**config.mk**
```make
export PLATFORM = asap7
export DESIGN_NAME = fsm_channel_scheduler
export DESIGN_NICKNAME = d
export VERILOG_FILES = /design/src/rtl/fsm_channel_scheduler.sv
export SDC_FILE = /design/constraint.sdc
export NUM_CORES = 1
export LEC_CHECK = 0
export ABC_AREA = 1
export BUFFER_PORTS_ARGS = -buffer_cell BUFx2_ASAP7_75t_R
export CORE_MARGIN = 1.5
export CORE_UTILIZATION = 55
export CORNER = TC
export DETAILED_ROUTE_END_ITERATION = 8
export GPL_TIMING_DRIVEN = 0
export PLACE_DENSITY = 0.81
export REMOVE_ABC_BUFFERS = 1
export SLEW_MARGIN = 0
export SYNTH_ARGS = -nofsm -noshare
export SYNTH_HDL_FRONTEND = slang
export SYNTH_SLANG_ARGS = --single-unit
export TNS_END_PERCENT = 5
```
**constraint.sdc**
```tcl
# times in ps, capacitances in fF
create_clock -name clk -period 1263 [get_ports clk]
set_input_delay 126.3 -clock clk [delete_from_list [all_inputs] [get_ports clk]]
set_output_delay 126.3 -clock clk [all_outputs]
set_load 1 [all_outputs]
```
**src/rtl/fsm_channel_scheduler.sv**
```systemverilog
// Round-robin scheduler sharing one A-F sequence detector
// next-state datapath across NUM_CH channels.
module fsm_channel_scheduler #(
  parameter int NUM_CH = 4,
  parameter int CH_W   = $clog2(NUM_CH)
) (
  input  logic                  clk,
  input  logic                  areset,
  input  logic                  en,
  input  logic [NUM_CH-1:0]     clr,
  input  logic [NUM_CH-1:0]     req_valid,
  input  logic [NUM_CH-1:0]     req_w,
  output logic [NUM_CH-1:0]     req_ready,
  output logic                  out_valid,
  output logic [CH_W-1:0]       out_ch,
  output logic [2:0]            out_state,
  output logic                  out_z,
  output logic [3*NUM_CH-1:0]   state_flat
);

  typedef enum logic [2:0] {
    ST_A = 3'd0,
    ST_B = 3'd1,
    ST_C = 3'd2,
    ST_D = 3'd3,
    ST_E = 3'd4,
    ST_F = 3'd5
  } st_e;

  function automatic logic [2:0] nxt(
    input logic [2:0] s,
    input logic       w
  );
    case (s)
      ST_A:    nxt = w ? ST_A : ST_B;
      ST_B:    nxt = w ? ST_D : ST_C;
      ST_C:    nxt = w ? ST_D : ST_E;
      ST_D:    nxt = w ? ST_A : ST_F;
      ST_E:    nxt = w ? ST_D : ST_E;
      ST_F:    nxt = w ? ST_D : ST_C;
      default: nxt = ST_A;
    endcase
  endfunction

  logic [2:0]        st [NUM_CH];
  logic [CH_W-1:0]   rr;
  logic [NUM_CH-1:0] elig;
  logic              gnt;
  logic [CH_W-1:0]   gidx;
  logic [CH_W:0]     idx;
  logic [CH_W-1:0]   rr_nxt;
  logic [2:0]        ns;
  logic              nz;

  // Reset also blanks eligibility so req_ready stays low during reset.
  assign elig = {NUM_CH{en & ~areset}} & req_valid & ~clr;

  always_comb begin
    gnt  = 1'b0;
    gidx = '0;
    idx  = '0;
    for (int k = 0; k < NUM_CH; k++) begin
      idx = {1'b0, rr} + (CH_W+1)'(k);
      if (idx >= (CH_W+1)'(NUM_CH))
        idx = idx - (CH_W+1)'(NUM_CH);
      if (!gnt && elig[idx[CH_W-1:0]]) begin
        gnt  = 1'b1;
        gidx = idx[CH_W-1:0];
      end
    end
  end

  always_comb begin
    req_ready = '0;
    if (gnt)
      req_ready[gidx] = 1'b1;
  end

  assign rr_nxt = (gidx == CH_W'(NUM_CH-1)) ?
                  '0 : gidx + CH_W'(1);
  assign ns     = nxt(st[gidx], req_w[gidx]);
  assign nz     = (ns == ST_E) || (ns == ST_F);

  always_ff @(posedge clk or posedge areset) begin
    if (areset) begin
      for (int i = 0; i < NUM_CH; i++)
        st[i] <= ST_A;
      rr <= '0;
    end else begin
      for (int i = 0; i < NUM_CH; i++) begin
        if (clr[i])
          st[i] <= ST_A;
        else if (gnt && gidx == CH_W'(i))
          st[i] <= ns;
      end
      if (gnt)
        rr <= rr_nxt;
    end
  end

  always_ff @(posedge clk or posedge areset) begin
    if (areset) begin
      out_valid <= 1'b0;
      out_ch    <= '0;
      out_state <= 3'b000;
      out_z     <= 1'b0;
    end else begin
      out_valid <= gnt;
      if (gnt) begin
        out_ch    <= gidx;
        out_state <= ns;
        out_z     <= nz;
      end
    end
  end

  always_comb begin
    state_flat = '0;
    for (int i = 0; i < NUM_CH; i++)
      state_flat[3*i +: 3] = st[i];
  end

endmodule

```
**asap7_excerpts/config.mk**
```make
# Some lines of asap7/config.mk
# The design's config.mk overrides what is set with ?=.
export DONT_USE_CELLS          = *x1p*_ASAP7* *xp*_ASAP7*
export DONT_USE_CELLS          += SDF* ICG*
export PLACE_DENSITY ?= 0.60
export MIN_ROUTING_LAYER       ?= M2
export MIN_CLK_ROUTING_LAYER   ?= M4
export MAX_ROUTING_LAYER       ?= M7
```
**asap7_excerpts/tech.lef**
```lef
# Some lines of asap7/lef/asap7_tech_1x_201209.lef
LAYER M2
  TYPE ROUTING ;
  DIRECTION HORIZONTAL ;
  WIDTH 0.018 ;
  PITCH 0.045 0.036 ;
END M2
LAYER M3
  TYPE ROUTING ;
  DIRECTION VERTICAL ;
  PITCH 0.036 ;
  WIDTH 0.018 ;
END M3
LAYER M4
  TYPE ROUTING ;
  DIRECTION HORIZONTAL ;
  PITCH 0.048 ;
  WIDTH 0.024 ;
END M4
LAYER M5
  TYPE ROUTING ;
  DIRECTION VERTICAL ;
  PITCH 0.048 ;
  WIDTH 0.024 ;
END M5
LAYER M6
  TYPE ROUTING ;
  DIRECTION HORIZONTAL ;
  PITCH 0.064 ;
  WIDTH 0.032 ;
END M6
LAYER M7
  TYPE ROUTING ;
  DIRECTION VERTICAL ;
  PITCH 0.064 ;
  WIDTH 0.032 ;
  TYPE ROUTING ;
  DIRECTION VERTICAL ;
END M7
# Some lines of asap7/lef/asap7sc7p5t_28_R_1x_220121a.lef
SITE asap7sc7p5t
  CLASS CORE ;
  SIZE 0.054 BY 0.270 ;
END asap7sc7p5t
```
**asap7_excerpts/setRC.tcl**
```tcl
# Some lines of asap7/setRC.tcl
# Resistance in kohm and capacitance in fF, per um of wire. Final timing uses extracted values instead.
set_layer_rc -layer M2 -resistance 4.62311E-02 -capacitance 1.84542E-01
set_layer_rc -layer M3 -resistance 3.63251E-02 -capacitance 1.53955E-01
set_layer_rc -layer M4 -resistance 2.03083E-02 -capacitance 1.89434E-01
set_layer_rc -layer M5 -resistance 1.93005E-02 -capacitance 1.71593E-01
set_layer_rc -layer M6 -resistance 1.18619E-02 -capacitance 1.76146E-01
set_layer_rc -layer M7 -resistance 1.25311E-02 -capacitance 1.47030E-01
set_wire_rc -signal -resistance 3.23151E-02 -capacitance 1.73323E-01
set_wire_rc -clock -resistance 5.13971E-02 -capacitance 1.44549E-01
```
**asap7_excerpts/cells.lib**
```liberty
/* Parts of the Liberty data used for synthesis and timing (excerpt, values as in the source). It
   holds, for a selection of cell families, the type with the most total area after synthesis (run
   1). Some cells of the worst setup path after layout (run 1) are included. Delay tables are given
   for some arcs of that path, cut to the rows and columns near its slews and loads. Of an arc's
   conditions, only those that set its delay on the path are kept. Units and nominal conditions, the
   same in each file, are given once. Other cells, attributes and tables are omitted. */
/* asap7/lib/NLDM/asap7sc7p5t_AO_RVT_TT_nldm_211120.lib.gz */
library (asap7sc7p5t_AO_RVT_TT_nldm_211120) {
  delay_model : table_lookup;
  capacitive_load_unit (1,ff);
  leakage_power_unit : "1pW";
  time_unit : "1ps";
  voltage_unit : "1V";
  input_threshold_pct_fall : 50;
  input_threshold_pct_rise : 50;
  nom_temperature : 25;
  nom_voltage : 0.7;
  output_threshold_pct_fall : 50;
  output_threshold_pct_rise : 50;
  slew_lower_threshold_pct_fall : 10;
  slew_lower_threshold_pct_rise : 10;
  slew_upper_threshold_pct_fall : 90;
  slew_upper_threshold_pct_rise : 90;
  operating_conditions (PVT_0P7V_25C) {
    process : 1;
    temperature : 25;
    voltage : 0.7;
  }
  cell (AOI21x1_ASAP7_75t_R) {
    area : 0.11664;
    leakage_power () {
      value : 126.959;
    }
    pin (Y) {
      direction : output;
      function : "(!A1 * !B) + (!A2 * !B)";
    }
    pin (A1) {
      direction : input;
      capacitance : 1.11252;
      rise_capacitance : 1.09883;
      fall_capacitance : 1.11252;
    }
    pin (A2) {
      direction : input;
      capacitance : 0.963289;
      rise_capacitance : 0.963289;
      fall_capacitance : 0.962465;
    }
    pin (B) {
      direction : input;
      capacitance : 1.13437;
      rise_capacitance : 1.13437;
      fall_capacitance : 1.1324;
    }
  }
}
/* asap7/lib/NLDM/asap7sc7p5t_INVBUF_RVT_TT_nldm_220122.lib.gz */
library (asap7sc7p5t_INVBUF_RVT_TT_nldm_211120) {
  lu_table_template (delay_template_7x7_x1) {
    variable_1 : input_net_transition;
    variable_2 : total_output_net_capacitance;
  }
  cell (BUFx2_ASAP7_75t_R) {
    area : 0.0729;
    pin (Y) {
      direction : output;
      function : "A";
      timing () {
        related_pin : "A";
        timing_sense : positive_unate;
        timing_type : combinational;
        cell_rise (delay_template_7x7_x1) {
          index_1 ("20, 40");
          index_2 ("1.44, 2.88, 5.76");
          values ( \
            "22.2077, 25.515, 31.5351", \
            "27.6291, 31.04, 37.1229" \
          );
        }
      }
    }
    pin (A) {
      direction : input;
      capacitance : 0.534279;
      rise_capacitance : 0.534279;
      fall_capacitance : 0.53423;
    }
  }
}
/* asap7/lib/NLDM/asap7sc7p5t_OA_RVT_TT_nldm_211120.lib.gz */
library (asap7sc7p5t_OA_RVT_TT_nldm_211120) {
  lu_table_template (delay_template_7x7_x1) {
    variable_1 : input_net_transition;
    variable_2 : total_output_net_capacitance;
  }
  cell (OAI21x1_ASAP7_75t_R) {
    area : 0.11664;
    leakage_power () {
      value : 140.085;
    }
    pin (Y) {
      direction : output;
      function : "(!A1 * !A2) + (!B)";
      timing () {
        related_pin : "B";
        timing_sense : negative_unate;
        timing_type : combinational;
        when : "(!A1 * A2)";
        cell_fall (delay_template_7x7_x1) {
          index_1 ("10, 20, 40, 80, 160");
          index_2 ("0.72, 1.44, 2.88, 5.76, 11.52, 23.04");
          values ( \
            "9.81541, 11.8825, 16.1018, 24.424, 40.7615, 73.4679", \
            "12.418, 15.0063, 19.373, 27.5656, 44.0847, 76.5652", \
            "15.9785, 19.4435, 25.0625, 34.3845, 50.7779, 83.1818", \
            "20.6534, 25.3402, 32.9824, 45.1841, 64.108, 96.8758", \
            "26.772, 32.9743, 43.1117, 59.5788, 85.2036, 123.983" \
          );
        }
      }
    }
    pin (A1) {
      direction : input;
      capacitance : 1.1124;
      rise_capacitance : 1.1124;
      fall_capacitance : 1.09705;
    }
    pin (A2) {
      direction : input;
      capacitance : 0.952497;
      rise_capacitance : 0.952497;
      fall_capacitance : 0.952422;
    }
    pin (B) {
      direction : input;
      capacitance : 1.25069;
      rise_capacitance : 1.24855;
      fall_capacitance : 1.25069;
    }
  }
}
/* asap7/lib/NLDM/asap7sc7p5t_SEQ_RVT_TT_nldm_220123.lib */
library (asap7sc7p5t_SEQ_RVT_TT_nldm_220123) {
  cell (DFFASRHQNx1_ASAP7_75t_R) {
    area : 0.37908;
    leakage_power () {
      value : 288.555;
    }
    pin (QN) {
      direction : output;
      function : "IQN";
    }
    pin (CLK) {
      direction : input;
      capacitance : 0.462899;
      rise_capacitance : 0.462899;
      fall_capacitance : 0.461096;
    }
    pin (D) {
      direction : input;
      capacitance : 0.561679;
      rise_capacitance : 0.561679;
      fall_capacitance : 0.558755;
    }
    pin (RESETN) {
      direction : input;
      capacitance : 0.73979;
      rise_capacitance : 0.73979;
      fall_capacitance : 0.737324;
    }
    pin (SETN) {
      direction : input;
      capacitance : 1.07945;
      rise_capacitance : 1.07724;
      fall_capacitance : 1.07945;
    }
    ff (IQN,IQNN) {
      clear : "!SETN";
      clocked_on : "CLK";
      next_state : "!D";
      preset : "!RESETN";
    }
  }
}
/* asap7/lib/NLDM/asap7sc7p5t_SIMPLE_RVT_TT_nldm_211120.lib.gz */
library (asap7sc7p5t_SIMPLE_RVT_TT_nldm_211120) {
  lu_table_template (delay_template_7x7_x1) {
    variable_1 : input_net_transition;
    variable_2 : total_output_net_capacitance;
  }
  cell (AND2x2_ASAP7_75t_R) {
    area : 0.08748;
    pin (Y) {
      direction : output;
      function : "(A * B)";
      timing () {
        related_pin : "A";
        timing_sense : positive_unate;
        timing_type : combinational;
        cell_rise (delay_template_7x7_x1) {
          index_1 ("40, 80");
          index_2 ("2.88, 5.76");
          values ( \
            "30.6699, 37.0588", \
            "36.3332, 42.7729" \
          );
        }
      }
    }
    pin (A) {
      direction : input;
      capacitance : 0.483326;
      rise_capacitance : 0.483326;
      fall_capacitance : 0.470103;
    }
    pin (B) {
      direction : input;
      capacitance : 0.526322;
      rise_capacitance : 0.526025;
      fall_capacitance : 0.526322;
    }
  }
  cell (NAND2x1_ASAP7_75t_R) {
    area : 0.08748;
    leakage_power () {
      value : 91.2355;
    }
    pin (Y) {
      direction : output;
      function : "(!A) + (!B)";
    }
    pin (A) {
      direction : input;
      capacitance : 0.990183;
      rise_capacitance : 0.990183;
      fall_capacitance : 0.953971;
    }
    pin (B) {
      direction : input;
      capacitance : 0.990331;
      rise_capacitance : 0.988843;
      fall_capacitance : 0.990331;
    }
  }
  cell (NAND2x2_ASAP7_75t_R) {
    area : 0.1458;
    pin (Y) {
      direction : output;
      function : "(!A) + (!B)";
      timing () {
        related_pin : "B";
        timing_sense : negative_unate;
        timing_type : combinational;
        cell_fall (delay_template_7x7_x1) {
          index_1 ("40, 80");
          index_2 ("1.44, 2.88, 5.76");
          values ( \
            "13.0418, 17.0663, 23.338", \
            "16.1875, 21.5632, 30.1308" \
          );
        }
      }
    }
    pin (A) {
      direction : input;
      capacitance : 1.92205;
      rise_capacitance : 1.92205;
      fall_capacitance : 1.84754;
    }
    pin (B) {
      direction : input;
      capacitance : 2.03952;
      rise_capacitance : 2.03814;
      fall_capacitance : 2.03952;
    }
  }
  cell (NOR2x1_ASAP7_75t_R) {
    area : 0.08748;
    leakage_power () {
      value : 82.0628;
    }
    pin (Y) {
      direction : output;
      function : "(!A * !B)";
    }
    pin (A) {
      direction : input;
      capacitance : 1.00136;
      rise_capacitance : 0.963743;
      fall_capacitance : 1.00136;
    }
    pin (B) {
      direction : input;
      capacitance : 1.01718;
      rise_capacitance : 1.01718;
      fall_capacitance : 1.01471;
    }
  }
}
```
=== Word-level counts from Yosys, hierarchy flattened ===
Index checks and enable logic that the tools add are counted.

* Register bits: 21
* Bits of input ports: 15
* Output and inout bits: 23
* Word-level logic and storage cells: 106

* $add $sub $neg: 8
* $lt $le $gt $ge: 11
* Equal/unequal tests: 10
* Mux-type cells: 42
* Bitwise logic cells: 6
* Reductions and logical operators: 20

{| class="wikitable"
|+ Operators by type and width
! cell !! number
|-
| 3-bit two-way mux || 12
|-
| 2-bit two-way mux || 9
|-
| 2-bit by 3-bit less-than comparator with 1-bit output, second input constant || 5
|-
| 3-bit equality test, second input constant || 4
|-
| 3-bit greater-or-equal comparator, second input constant || 4
|-
| 1-bit two-way mux || 12
|-
| 3-bit one-hot mux with 4 select lines || 1
|-
| 1-bit binary-select mux with 2-bit select || 5
|-
| 4-bit AND || 2
|-
| 1-bit logical AND || 8
|-
| 2-bit nonzero test || 4
|-
| 2-bit by 1-bit subtractor with 2-bit output, second input constant || 4
|-
| 2-bit by 2-bit adder with 3-bit output, second input constant || 2
|-
| 3-bit binary-select mux with 2-bit select || 1
|-
| 3-bit by 2-bit equality test with 1-bit output, second input constant || 2
|-
| 2-bit equality test, second input constant || 2
|-
| 4-bit two-way mux || 1
|-
| 4-bit NOT || 1
|-
| 2-bit OR reduction || 2
|-
| 2-bit by 1-bit adder with 3-bit output, second input constant || 1
|-
| 3-bit by 1-bit equality test with 1-bit output, second input constant || 1
|-
| 2-bit by 3-bit greater-or-equal comparator with 1-bit output, second input constant || 1
|-
| 1-bit zero test || 3
|-
| 3-bit zero test || 1
|-
| other kinds (9) || 9
|}

=== Logic depth before layout (Yosys ltp) ===
Gate-level depths: netlist (run 1).

* Depth in word-level cells: 25
* Mapped depth: 17

=== Worst setup path before layout (run 1) ===
No wires, ideal clock.

* Path kind: input -> output
* From: input areset
* To: output req_ready[0]
* Arrival time: 383.9 ps
* Data required time: 1136.7 ps
* Setup slack: 752.8 ps
* Cell stages on the path: 11
* Buffers on the path: 1
* Cells stage by stage: INVx4 -> NAND2x2 -> OAI21x1 -> NAND2x2 -> NAND2x2 -> OAI21x1 -> NAND2x1 -> OAI21x1 -> BUFx3 -> NAND2x1 -> NOR2x1

* Word-level cells in the longest chain between the ends: 21
* Elaborated cells between the ends (all ways): 32
* Those cells by class: order compare: 2; mux: 19; bitwise: 4; reduce/logical: 7

{| class="wikitable"
|+ Ends and longest elaborated chain
! item !! RTL line !! text
|-
| from (decl) || 8 || <nowiki>input logic areset,</nowiki>
|-
| 1-bit NOT (*) || 56 || <nowiki>assign elig = {NUM_CH{en & ~areset}} & req_valid & ~clr;</nowiki>
|-
| 1-bit AND (*) || 56 ||
|-
| 4-bit AND (*) (2 in series) || 56 ||
|-
| 1-bit binary-select mux with 2-bit select || 66 || <nowiki>if (!gnt && elig[idx[CH_W-1:0]]) begin</nowiki>
|-
| 1-bit two-way mux (not written as such) || 66 ||
|-
| 1-bit two-way mux || 66 ||
|-
| 1-bit zero test || 66 ||
|-
| 1-bit logical AND || 66 ||
|-
| [... 4 more ...] || -- ||
|-
| 1-bit zero test || 66 ||
|-
| 1-bit logical AND || 66 ||
|-
| 2-bit two-way mux || 66 ||
|-
| 2-bit by 3-bit less-than comparator with 1-bit output (not written as such) or 2-bit by 1-bit greater-or-equal comparator with 1-bit output (tied branches) || 76 || <nowiki>req_ready[gidx] = 1'b1;</nowiki>
|-
| 1-bit logical AND (not written as such) || 76 ||
|-
| 1-bit two-way mux (not written as such) || 76 ||
|-
| 1-bit demux with 2-bit select || 76 ||
|-
| 4-bit two-way mux (*) || 75 || <nowiki>if (gnt)</nowiki>
|-
| to (decl) || 13 || <nowiki>output logic [NUM_CH-1:0] req_ready,</nowiki>
|}

Mark *: on every way between the ends. The rest lies on a longest branch, timed or not. The select of a mux whose other input is x is not followed.

=== Final worst setup path (run 1) ===
* From: register rr[0]
* To: output req_ready[1]

* Word-level cells in the longest chain between the ends: 19
* Elaborated cells between the ends (all ways): 43
* Those cells by class: add/sub: 7; order compare: 6; mux: 23; reduce/logical: 7

{| class="wikitable"
|+ Ends and longest elaborated chain
! item !! RTL line !! text
|-
| from (decl) || 46 || <nowiki>logic [CH_W-1:0] rr;</nowiki>
|-
| from (signal assigned) || 97 || <nowiki>rr <= rr_nxt;</nowiki>
|-
| branches (longest 18 deep; another with 2-bit by 1-bit adder with 3-bit output) || -- ||
|-
| 4-bit two-way mux (*) || 75 ||
|}

Mark *: on every way between the ends. The select of a mux whose other input is x is not followed.

=== Cells and area after synthesis (run 1), for the excerpt's cell types ===
{| class="wikitable"
|+ Instances and area
! cell type !! number !! area (µm²)
|-
| DFFASRHQNx1 || 20 || 7.582
|-
| OAI21x1 || 35 || 4.082
|-
| AOI21x1 || 29 || 3.383
|-
| NAND2x1 || 29 || 2.537
|-
| NOR2x1 || 29 || 2.537
|-
| NAND2x2 || 6 || 0.875
|-
| AND2x2 || 4 || 0.350
|-
| BUFx2 || 2 || 0.146
|-
| other types (17) || 78 || 6.401
|-
| all cells || 232 || 27.892
|}

=== Slew, load and delay along the final worst setup path (run 1) ===
Loads are pin plus wire capacitance. Wire resistance can move a delay away from a plain table lookup.

* Path kind: register -> output
* Clock arrival at the launching flip-flop: 48.0 ps

{| class="wikitable"
|+ Arcs
! cell type !! timing arc !! transitions !! wire delay to the input (ps) !! input slew (ps) !! fanout !! load (fF) !! arc delay (ps) !! output arrival (ps)
|-
| DFFASRHQNx1 || CLK to QN || rise to rise || 0.0 || 37.4 || 13 || 17.17 || 134.2 || 182.2
|-
| INVx3 || A to Y || rise to fall || 3.6 || 167.9 || 9 || 11.97 || 52.2 || 238.0
|-
| OAI21x1 || B to Y || fall to rise || 1.4 || 65.1 || 2 || 3.33 || 27.6 || 267.0
|-
| NAND2x2 || B to Y || rise to fall || 0.5 || 42.7 || 2 || 2.95 || 17.5 || 285.0
|-
| NAND2x2 || A to Y || fall to rise || 0.1 || 20.4 || 3 || 4.58 || 22.1 || 307.2
|-
| OAI21x1 || B to Y || rise to fall || 0.5 || 28.6 || 2 || 2.11 || 19.1 || 326.9
|-
| NAND2x1 || B to Y || fall to rise || 0.1 || 22.3 || 11 || 15.20 || 70.1 || 397.1
|-
| OAI21x1 || B to Y || rise to fall || 2.8 || 149.2 || 14 || 16.54 || 97.6 || 497.5
|-
| INVx1 || A to Y || fall to rise || 1.2 || 136.1 || 2 || 2.47 || 44.9 || 543.6
|-
| AND2x2 || A to Y || rise to rise || 0.1 || 53.6 || 5 || 5.18 || 37.3 || 581.0
|-
| BUFx2 || A to Y || rise to rise || 0.8 || 30.2 || 1 || 1.20 || 24.4 || 606.2
|}

* Arrival time: 606.3 ps
* Data required time: 1136.7 ps
* Setup slack: 530.4 ps

==> results of run 1 <==
-- worst max-delay path, cell delays in order (launching register included) --
cell	delay, ps
DFFASRHQNx1	134
INVx3	52
OAI21x1	28
NAND2x2	17
NAND2x2	22
OAI21x1	19
NAND2x1	70
OAI21x1	98
INVx1	45
AND2x2	37
BUFx2	24
-- cells in the final DEF (no fill, tap or decap), types with 5 or more instances in the layout --
cell,synthesis,layout
TIEHIx1,1,20
BUFx2,2,40
NAND2x2,6,6
NAND2x1,29,29
DFFASRHQNx1,20,20
AOI21x1,29,29
INVx1,39,39
NOR2x2,7,7
OAI21x1,35,35
NOR2x1,29,29
NAND3x1,5,5
-- how the worst max path moves through the flow --
stage / startpoint / to / slack (ps) / cells past startpoint
finish: rr[0]$_DFFE_PP0P_ / req_ready[1] / 530 / 10
global placement: areset / req_ready[1] / 559 / 12
CTS: rr[0]$_DFFE_PP0P_ / req_ready[1] / 537 / 10
floorplan: areset / req_ready[1] / 661 / 10
detailed placement: areset / req_ready[1] / 557 / 12
global route: rr[0]$_DFFE_PP0P_ / req_ready[1] / 506 / 10
-- cells by family (layout without fill, tap and decap cells) --
| kind of cell | Yosys count | in the layout | synth area share (%) |
|---|---|---|---|
| simple gates | 85 | 85 | 30.7 |
| other cells | 1 | 20 | 0.157 |
| buf+inv | 51 | 86 | 9.88 |
| xor+xnor | 2 | 2 | 1.15 |
| compound gates | 73 | 73 | 30.9 |
| flops | 20 | 20 | 27.2 |
-- state kept, by name (all words and copies together), names as in the netlist --
signal      cells
state_flat     12
out_ch          2
out_state       3
out_valid       1
rr              2
-- per-stage QoR --
stage / instance area [sq um] / utilization [%] / hold slack, ps
global placement: 32.3 / 67.6 / 63.5
global route: 32.6 / 68.2 / 64.4
CTS: 32.6 / 68.2 / 61.9
floorplan: 28.1 / - / 61.2
detailed placement: 32.3 / 67.6 / 64.0
finish: 32.6 / 68.2 / 62.0
-- synth_stat cells (2+ instances only) --
cell type	instances	share of area, %
DFFASRHQNx1	20	27
NOR2x1	29	9.1
NAND3x1	5	2.9
AOI21x1	29	12
BUFx2	2	0.52
NOR2x2	7	3.7
BUFx6f	2	1.0
AND2x2	4	1.3
OA21x2	2	0.73
INVx2	3	0.63
AOI22x1	2	1.0
INVx1	39	6.1
NAND2x2	6	3.1
OAI22x1	4	2.1
OAI21x1	35	15
NAND2x1	29	9.1
BUFx3	2	0.63
AND3x1	4	1.3
XOR2x2	2	1.2
-- metal layers --
metal / share of wire [%] / wire, um
M2: 40 / 222
M3: 48 / 268
M4: 9.8 / 55
M5: 2.8 / 16
M6: 0 / 0
M7: 0 / 0
-- layout make-up --
type	instances	area (sq um)	share of cell area, %
tie	20	0.875	2.69
inverter	45	2.14	6.58
clock inverter	1	0.0729	0.224
clock buffer	3	0.219	0.672
sequential	20	7.58	23.3
timing repair buffer	37	2.70	8.28
multi-input combinational	160	17.5	53.8
tap	50	1.46	4.48
==> flow_summary.json, run 1 <==
{
  "outcome": "finished clean",
  "routed_wl_um": 562,
  "cts_num_sinks": 20,
  "grt_remaining_overflow": 0,
  "cts_resized": 0,
  "fin_crit_sh_pct": 58.0,
  "top_usage_layer": "M2",
  "ant_nets": 0,
  "worstSetupPathType": "reg -> out",
  "gp_congestion": 0.536,
  "cts_buffers": 3,
  "end_kind": "output pin",
  "use_m2_pct": 16.3,
  "synth_cells": 232,
  "pre_cts_ws_ps": 557,
  "max_slew_margin_pct": 47.5,
  "syn_area_per_cell_sq_um": 0.120,
  "n_antenna_cell": 0,
  "die_w_um": 10.1,
  "rr_worst_depth": 14,
  "drc": 0,
  "cts_tree": "built",
  "synth_cell_type_count": 25,
  "grt_pass1_vias": 2003,
  "drive_above_1_share_pct": 23.8,
  "tightest_slew_ps": 168,
  "ys_ff_latch": 20,
  "setup_viol": 0,
  "required_ps": 1137,
  "root_buffer": "BUFx2",
  "dp_hpwl_um": 464,
  "die_h_um": 10.1,
  "ctsHoldBuffers": 0,
  "placedCellCount": 332,
  "grt_pass1_wl_um": 935,
  "maxCapViolations": 0,
  "synthToLayoutAreaGrowth_pct": 16.7,
  "core-area_sq_um": 47.7,
  "num_vias": 2132,
  "fin_cells": 336,
  "startpoint_type": "flop",
  "die_area_sq_um": 102,
  "clock_skew_ps": 5.28,
  "yosysWarnings": 1,
  "synthArstFlopShare_pct": 100,
  "final.setup.tns_ps": 0,
  "worstSkewPairLatency_ps": 49,
  "io_buffers": 37,
  "ys_seq_area_share_pct": 27.2,
  "finalHoldViolations": 0,
  "crit_path_max_fanout": 14,
  "clk_pin_slew_worst_paths_ps": 40,
  "hold_path.class": "reg -> reg",
  "via_per_inst": 6.35,
  "fmax_mhz": 1370,
  "layout.nets": 302,
  "grt_max_degree": 22,
  "htree_levels": 1,
  "clk_path_buf_depth": 2,
  "r2r_end": "out_state[0]$_DFFE_PP0P_",
  "min_from": "state_flat[8]$_DFFE_PP0P_",
  "finalCriticalPeriod_ps": 733,
  "critPathArrivalTime_ps": 606,
  "fill_cells": 279,
  "grtUsageTotal_pct": 7.09,
  "use_m3_pct": 14.3,
  "start_util_pct": 58.4,
  "drt-wirelength-per-cell_um": 1.67,
  "worstHoldEndpoint": "state_flat[8]$_DFFE_PP0P_",
  "syn_area_sq_um": 27.9,
  "first_pass_iters": 3,
  "rr_startpoint": "rr[0]$_DFFE_PP0P_",
  "drv_slew": 0,
  "postCtsSetupBuffers": 0,
  "ios": 38,
  "r2r_slack_ps": 605,
  "synth_flop_cell": "DFFASRHQNx1",
  "rsz0062_at_grt": "false",
  "worst_hold_path.num_cells": 1,
  "setup_ws_ps": 530,
  "drtIter0Drc": 15,
  "grt_use_m4_pct": 1.81,
  "rows": 25
}
Power of run 1 is not shown: default switching activity piles up to over one toggle a cycle in this logic, so the estimate is an artifact.
==> inputs of run 2 (changes only) <==
CORE_UTILIZATION = 51   (was 55)
PLACE_DENSITY = 0.79   (was 0.81)
clock period = 590 ps   (was 1263 ps; I/O delays follow)
==> run 2 against run 1 <==
Against the previous run:
- sequential share of layout area down 0.42 points
- die area up 5.5%
- non-clock buffer count up 3
- setup slack worse by 500 ps
- flip-flop and latch count unchanged
- largest cell class unchanged
- register-to-register slack worse by 580 ps
==> flow_summary.json, run 2 (same netlist as run 1, synthesis figures left out) <==
{
  "outcome": "finished clean",
  "grt_pass1_vias": 1968,
  "crit_slowest_cell": "DFFASRHQNx1",
  "num_vias": 2102,
  "drc": 0,
  "setup_viol": 0,
  "cts_buffers": 3,
  "cpMostUsedCell": "OAI21x1",
  "max_slew_margin_pct": 47.6,
  "io_buffers": 37,
  "routed_wl_um": 567,
  "via_per_inst": 6.16,
  "tightest_slew_ps": 168,
  "final_common_cell": "BUFx2",
  "die_h_um": 10.4,
  "maxCapViolations": 0,
  "path_cells": "INVx3 > OAI21x1 > NAND2x2 > NAND2x2 > OAI21x1 > NAND2x2 > OAI21x1 > BUFx3 > BUFx6f > NAND2x1 > AOI21x1 > NOR2x2 > NOR2x1 > AOI21x1 > OAI21x1 > OAI21x1",
  "wl_m4_um": 54,
  "end_kind": "flop",
  "die_area_sq_um": 108,
  "placedCellCount": 334,
  "grt_remaining_overflow": 0,
  "rsz0062_at_grt": "false",
  "clk_pin_slew_worst_paths_ps": 35,
  "drv_slew": 0,
  "startpoint_type": "flop",
  "cts_tree": "built",
  "critPathArrivalTime_ps": 592,
  "htree_levels": 1,
  "n_antenna_cell": 0,
  "core-area_sq_um": 51.6,
  "largest_reg_flops": 12,
  "crit_family": "compound AO/OA/AOI/OAI gates",
  "worstSkewPairLatency_ps": 47,
  "fmax_mhz": 1770,
  "wl_m2_um": 221,
  "wl_m3_um": 280,
  "finalHoldViolations": 0,
  "drive_above_1_share_pct": 24.9,
  "clock_skew_ps": 4.25,
  "cts_num_sinks": 20,
  "grtUsageTotal_pct": 6.49,
  "critPathMaxStageDelay_ps": 134,
  "dp_hpwl_um": 473,
  "fin_cells": 341,
  "start_util_pct": 54.1,
  "finalCriticalPeriod_ps": 564,
  "required_ps": 619,
  "first_pass_iters": 2,
  "layout.nets": 305,
  "fin_crit_sh_pct": 95.6,
  "final_cell_mix": "BUFx2, INVx1, OAI21x1, NOR2x1, AOI21x1",
  "hold_path.class": "in -> async",
  "grt_pass1_wl_um": 921,
  "drt-wirelength-per-cell_um": 1.66,
  "gp_congestion": 0.544,
  "drtIter0Drc": 33,
  "worstSetupPathType": "reg -> reg",
  "path_buf_inv": 3,
  "ant_nets": 0,
  "root_buffer": "BUFx2",
  "clk_path_buf_depth": 2,
  "rows": 26,
  "grt_max_degree": 22,
  "crit_path_max_fanout": 13,
  "die_w_um": 10.4,
  "ios": 38,
  "synthToLayoutAreaGrowth_pct": 18.9
}
run 2: worst paths after layout:
path                       depth (start not counted)  slack (ps)                  startpoint                          to
setup / recovery                                  16          26           rr[0]$_DFFE_PP0P_   state_flat[7]$_DFFE_PP0P_
min in group clk                                   4          47                      clr[0]   state_flat[1]$_DFFE_PP0P_
hold reg to reg                                    1          63  state_flat[11]$_DFFE_PP0P_  state_flat[11]$_DFFE_PP0P_
max in group asynchronous                          2         545                      areset  state_flat[10]$_DFFE_PP0P_
hold / removal                                     2          19                      areset    out_state[2]$_DFFE_PP0P_
setup reg to reg                                  16          26           rr[0]$_DFFE_PP0P_   state_flat[7]$_DFFE_PP0P_
run 2: final cells by class:
type                    count  area (sq um)
well taps                  52          1.52
flip-flops and latches     20          7.58
multi-input cells         160          17.6
fillers                   309          18.4
repair buffers             40          3.08
inverters                  45          2.14
tie cells                  20         0.875
clock buffers               4         0.394
run 2: timing repair:
item	4_1_cts	5_1_grt
setup endpoints to repair	19	0
setup buffers	3	0
hold buffers	0	0
resized for setup	1	0
run 2: stage by stage:
stage          hold WS (ps)  setup TNS, ps  instance area, sq um  utilization [%]  setup WS, ps
6_report               19.4              0                  33.2             64.3          26.2
5_1_grt                16.7              0                  33.2             64.3          1.41
4_1_cts                19.8              0                  33.2             64.3          29.5
3_5_place_dp           64.3           -873                  32.3             62.7         -60.0
3_3_place_gp           63.6           -758                  32.3             62.7         -53.6
2_1_floorplan          49.2              0                  28.1                -          10.8
run 2: metal layers:
metal / vias to the layer above / share of wire [%] / global-route usage, %
M1: 826 / - / -
M2: 1140 / 39 / 14.7
M3: 118 / 49 / 13.2
M4: 18 / 9.5 / 2.61
M5: 0 / 1.9 / 0.835
M6: 0 / 0 / 0
M7: - / 0 / 0
Power of run 2 is left out for the same reason.
==> inputs of run 3 (changes only) <==
ABC_AREA = 0   (was 1)
CORE_UTILIZATION = 50   (was 51)
==> run 3 against run 2 <==
Against the previous run:
- area after synthesis fell by 16%
- highest routed layer unchanged
- sequential share of layout area up 4.4 points
- critical path depth shrank 9
- critical endpoint is now req_ready[1]
==> flow_summary.json, run 3 <==
{
  "grt_pass1_wl_um": 772,
  "internal_power_uw": 70.3,
  "worstSetupPathType": "reg -> out",
  "drt-wirelength-per-cell_um": 1.86,
  "rsz0062_at_grt": "false",
  "synth_comb_area_leader": "compound AO/OA/AOI/OAI gates",
  "final.setup.tns_ps": 0,
  "io_buffers": 37,
  "synth-compound-area-share_pct": 43.1,
  "outcome": "finished clean",
  "postCtsSetupBuffers": 0,
  "grt_pass1_vias": 1655,
  "num_vias": 1768,
  "synth_cell_type_count": 33,
  "path_cells": "AND2x2 > AND5x1 > AO221x1 > NOR2x2 > NAND2x1 > INVx1 > BUFx2",
  "routed_wl_um": 488,
  "synth_xor_area_share_pct": 0,
  "start_util_pct": 53.4,
  "synth_commonest_cells": "INVx1, DFFASRHQNx1, AO21x1, OA21x2, OA31x2",
  "critPathMaxStageDelay_ps": 79,
  "cts_num_sinks": 20,
  "synth_top_area_share_pct": 32.2,
  "critPathArrivalTime_ps": 433,
  "grtUsageTotal_pct": 6.01,
  "fmax_mhz": 2030,
  "yosys-top-cells-area": "DFFASRHQNx1, OA31x2, AO211x2",
  "clk_pin_slew_worst_paths_ps": 38,
  "drive_above_1_share_pct": 43.0,
  "wl_m4_um": 42,
  "synth_flop_cell": "DFFASRHQNx1",
  "die_h_um": 9.86,
  "drv_slew": 0,
  "tightest_slew_ps": 103,
  "finalCriticalPeriod_ps": 492,
  "layout.nets": 230,
  "synth_most_common_cell": "INVx1",
  "grt_remaining_overflow": 0,
  "synthArstFlopShare_pct": 100,
  "crit_start": "rr[1]$_DFFE_PP0P_",
  "hold_path.class": "in -> async",
  "crit_path_max_fanout": 20,
  "yosys.area_share.simple_pct": 13.7,
  "pwr-share-seq_pct": 35.1,
  "ys_seq_area_share_pct": 32.2,
  "via_per_inst": 6.75,
  "max_slew_margin_pct": 67.7,
  "final_cell_mix": "BUFx2, INVx1, DFFASRHQNx1, TIEHIx1",
  "cts_buffers": 3,
  "maxCapViolations": 0,
  "grt_max_degree": 26,
  "gp_congestion": 0.520,
  "synthAdderAreaFrac_pct": 0,
  "p_leak_nw": 18.8,
  "n_antenna_cell": 0,
  "die_w_um": 9.86,
  "end_kind": "output pin",
  "final_common_cell": "BUFx2",
  "fin_crit_sh_pct": 83.4,
  "wl_m3_um": 256,
  "die_area_sq_um": 97.3,
  "wl_m2_um": 168,
  "cts_resized": 0,
  "required_ps": 531,
  "synth_cells": 163,
  "ant_nets": 0,
  "clk_path_buf_depth": 2,
  "ys_ff_latch": 20,
  "yosysWarnings": 1,
  "switchingPower_uw": 48.5,
  "first_pass_iters": 4,
  "htree_levels": 1,
  "clock_skew_ps": 4.72,
  "swShare_pct": 40.8,
  "worst_hold_slack_ps": 21.5,
  "rows": 24,
  "p_comb_share_pct": 48.7,
  "dp_hpwl_um": 388,
  "syn_area_per_cell_sq_um": 0.145,
  "crit_slowest_cell": "DFFASRHQNx1",
  "powerDensity_nw_per_um2": 4270,
  "finalHoldViolations": 0,
  "syn_area_sq_um": 23.6,
  "root_buffer": "BUFx2",
  "utilization_pct": 63.0,
  "p_clk_share_pct": 16.2,
  "yosysTopAreaCell": "DFFASRHQNx1",
  "worstSkewPairLatency_ps": 48,
  "cts_tree": "built",
  "r2r_slack_ps": 141,
  "vdd_ir_drop_max_mv": 1.02,
  "largest_reg_flops": 12,
  "finalPower_uw": 119,
  "drc": 0,
  "core-area_sq_um": 44.1,
  "ios": 38,
  "startpoint_type": "flop",
  "rr_startpoint": "rr[1]$_DFFE_PP0P_",
  "setup_viol": 0,
  "synthToLayoutAreaGrowth_pct": 17.9,
  "ctsHoldBuffers": 0,
  "drtIter0Drc": 30
}
## run 3: logic make-up after synthesis
| group | count (synthesis) |
|---|---|
| AOI/OAI and AO/OA | 65 |
| other | 1 |
| buffers and inverters | 43 |
| DFF | 20 |
| and+or+nand+nor | 34 |
## run 3: final cells by class
type / count / area [sq um]
clock buffer: 3 / 0.219
clock inverter: 1 / 0.0729
inverter: 34 / 1.53
tie: 20 / 0.875
sequential: 20 / 7.58
multi-input combinational: 99 / 13.4
fill: 247 / 16.3
timing repair buffer: 37 / 2.70
tap: 48 / 1.40
## run 3: final timing paths
kind                                         endpoint  cells past startpoint
max                                      req_ready[1]                      7
min reg2reg                         rr[0]$_DFFE_PP0P_                      1
min                             out_ch[0]$_DFFE_PP0P_                      2
min in group clk           state_flat[11]$_DFFE_PP0P_                      4
max in group asynchronous   state_flat[3]$_DFFE_PP0P_                      2
max reg2reg                  out_state[2]$_DFFE_PP0P_                      8
## run 3: worst max-delay path, delay by kind of cell (launching register included)
| family | cells | cell delay, ps |
|---|---|---|
| compound gates | 1 | 56 |
| buf+inv | 2 | 59 |
| flops | 1 | 79 |
| simple gates | 4 | 188 |
## run 3: through the flow
| step | std cells | area, sq um | setup WS [ps] |
|---|---|---|---|
| floorplan | 173 | 23.4 | 185 |
| CTS | 262 | 27.8 | 97.0 |
| global route | 262 | 27.8 | 80.0 |
| finish | 262 | 27.8 | 98.0 |
| global placement | 258 | 27.5 | 115 |
| detailed placement | 258 | 27.5 | 114 |
## run 3: layer usage
layer  global-route usage [%]  up-vias  part of all wire [%]
M1                          -      666                     -
M2                       12.5      960                    34
M3                       13.2      111                    52
M4                       1.40       31                   8.6
M5                       1.91        0                   4.3
M6                          0        0                     0
M7                          0        -                     0
## run 3: power groups by stage
stage	combinational [mW]	sequential, mW	clock [mW]
after floorplan	0.0436	0.0423	0
after global placement	0.0574	0.0427	0
after detailed placement	0.0576	0.0428	0
after CTS	0.0580	0.0417	0.0194
after global routing	0.0604	0.0421	0.0203
final	0.0578	0.0417	0.0192
Note: power is estimated with default switching activity, not from simulation.
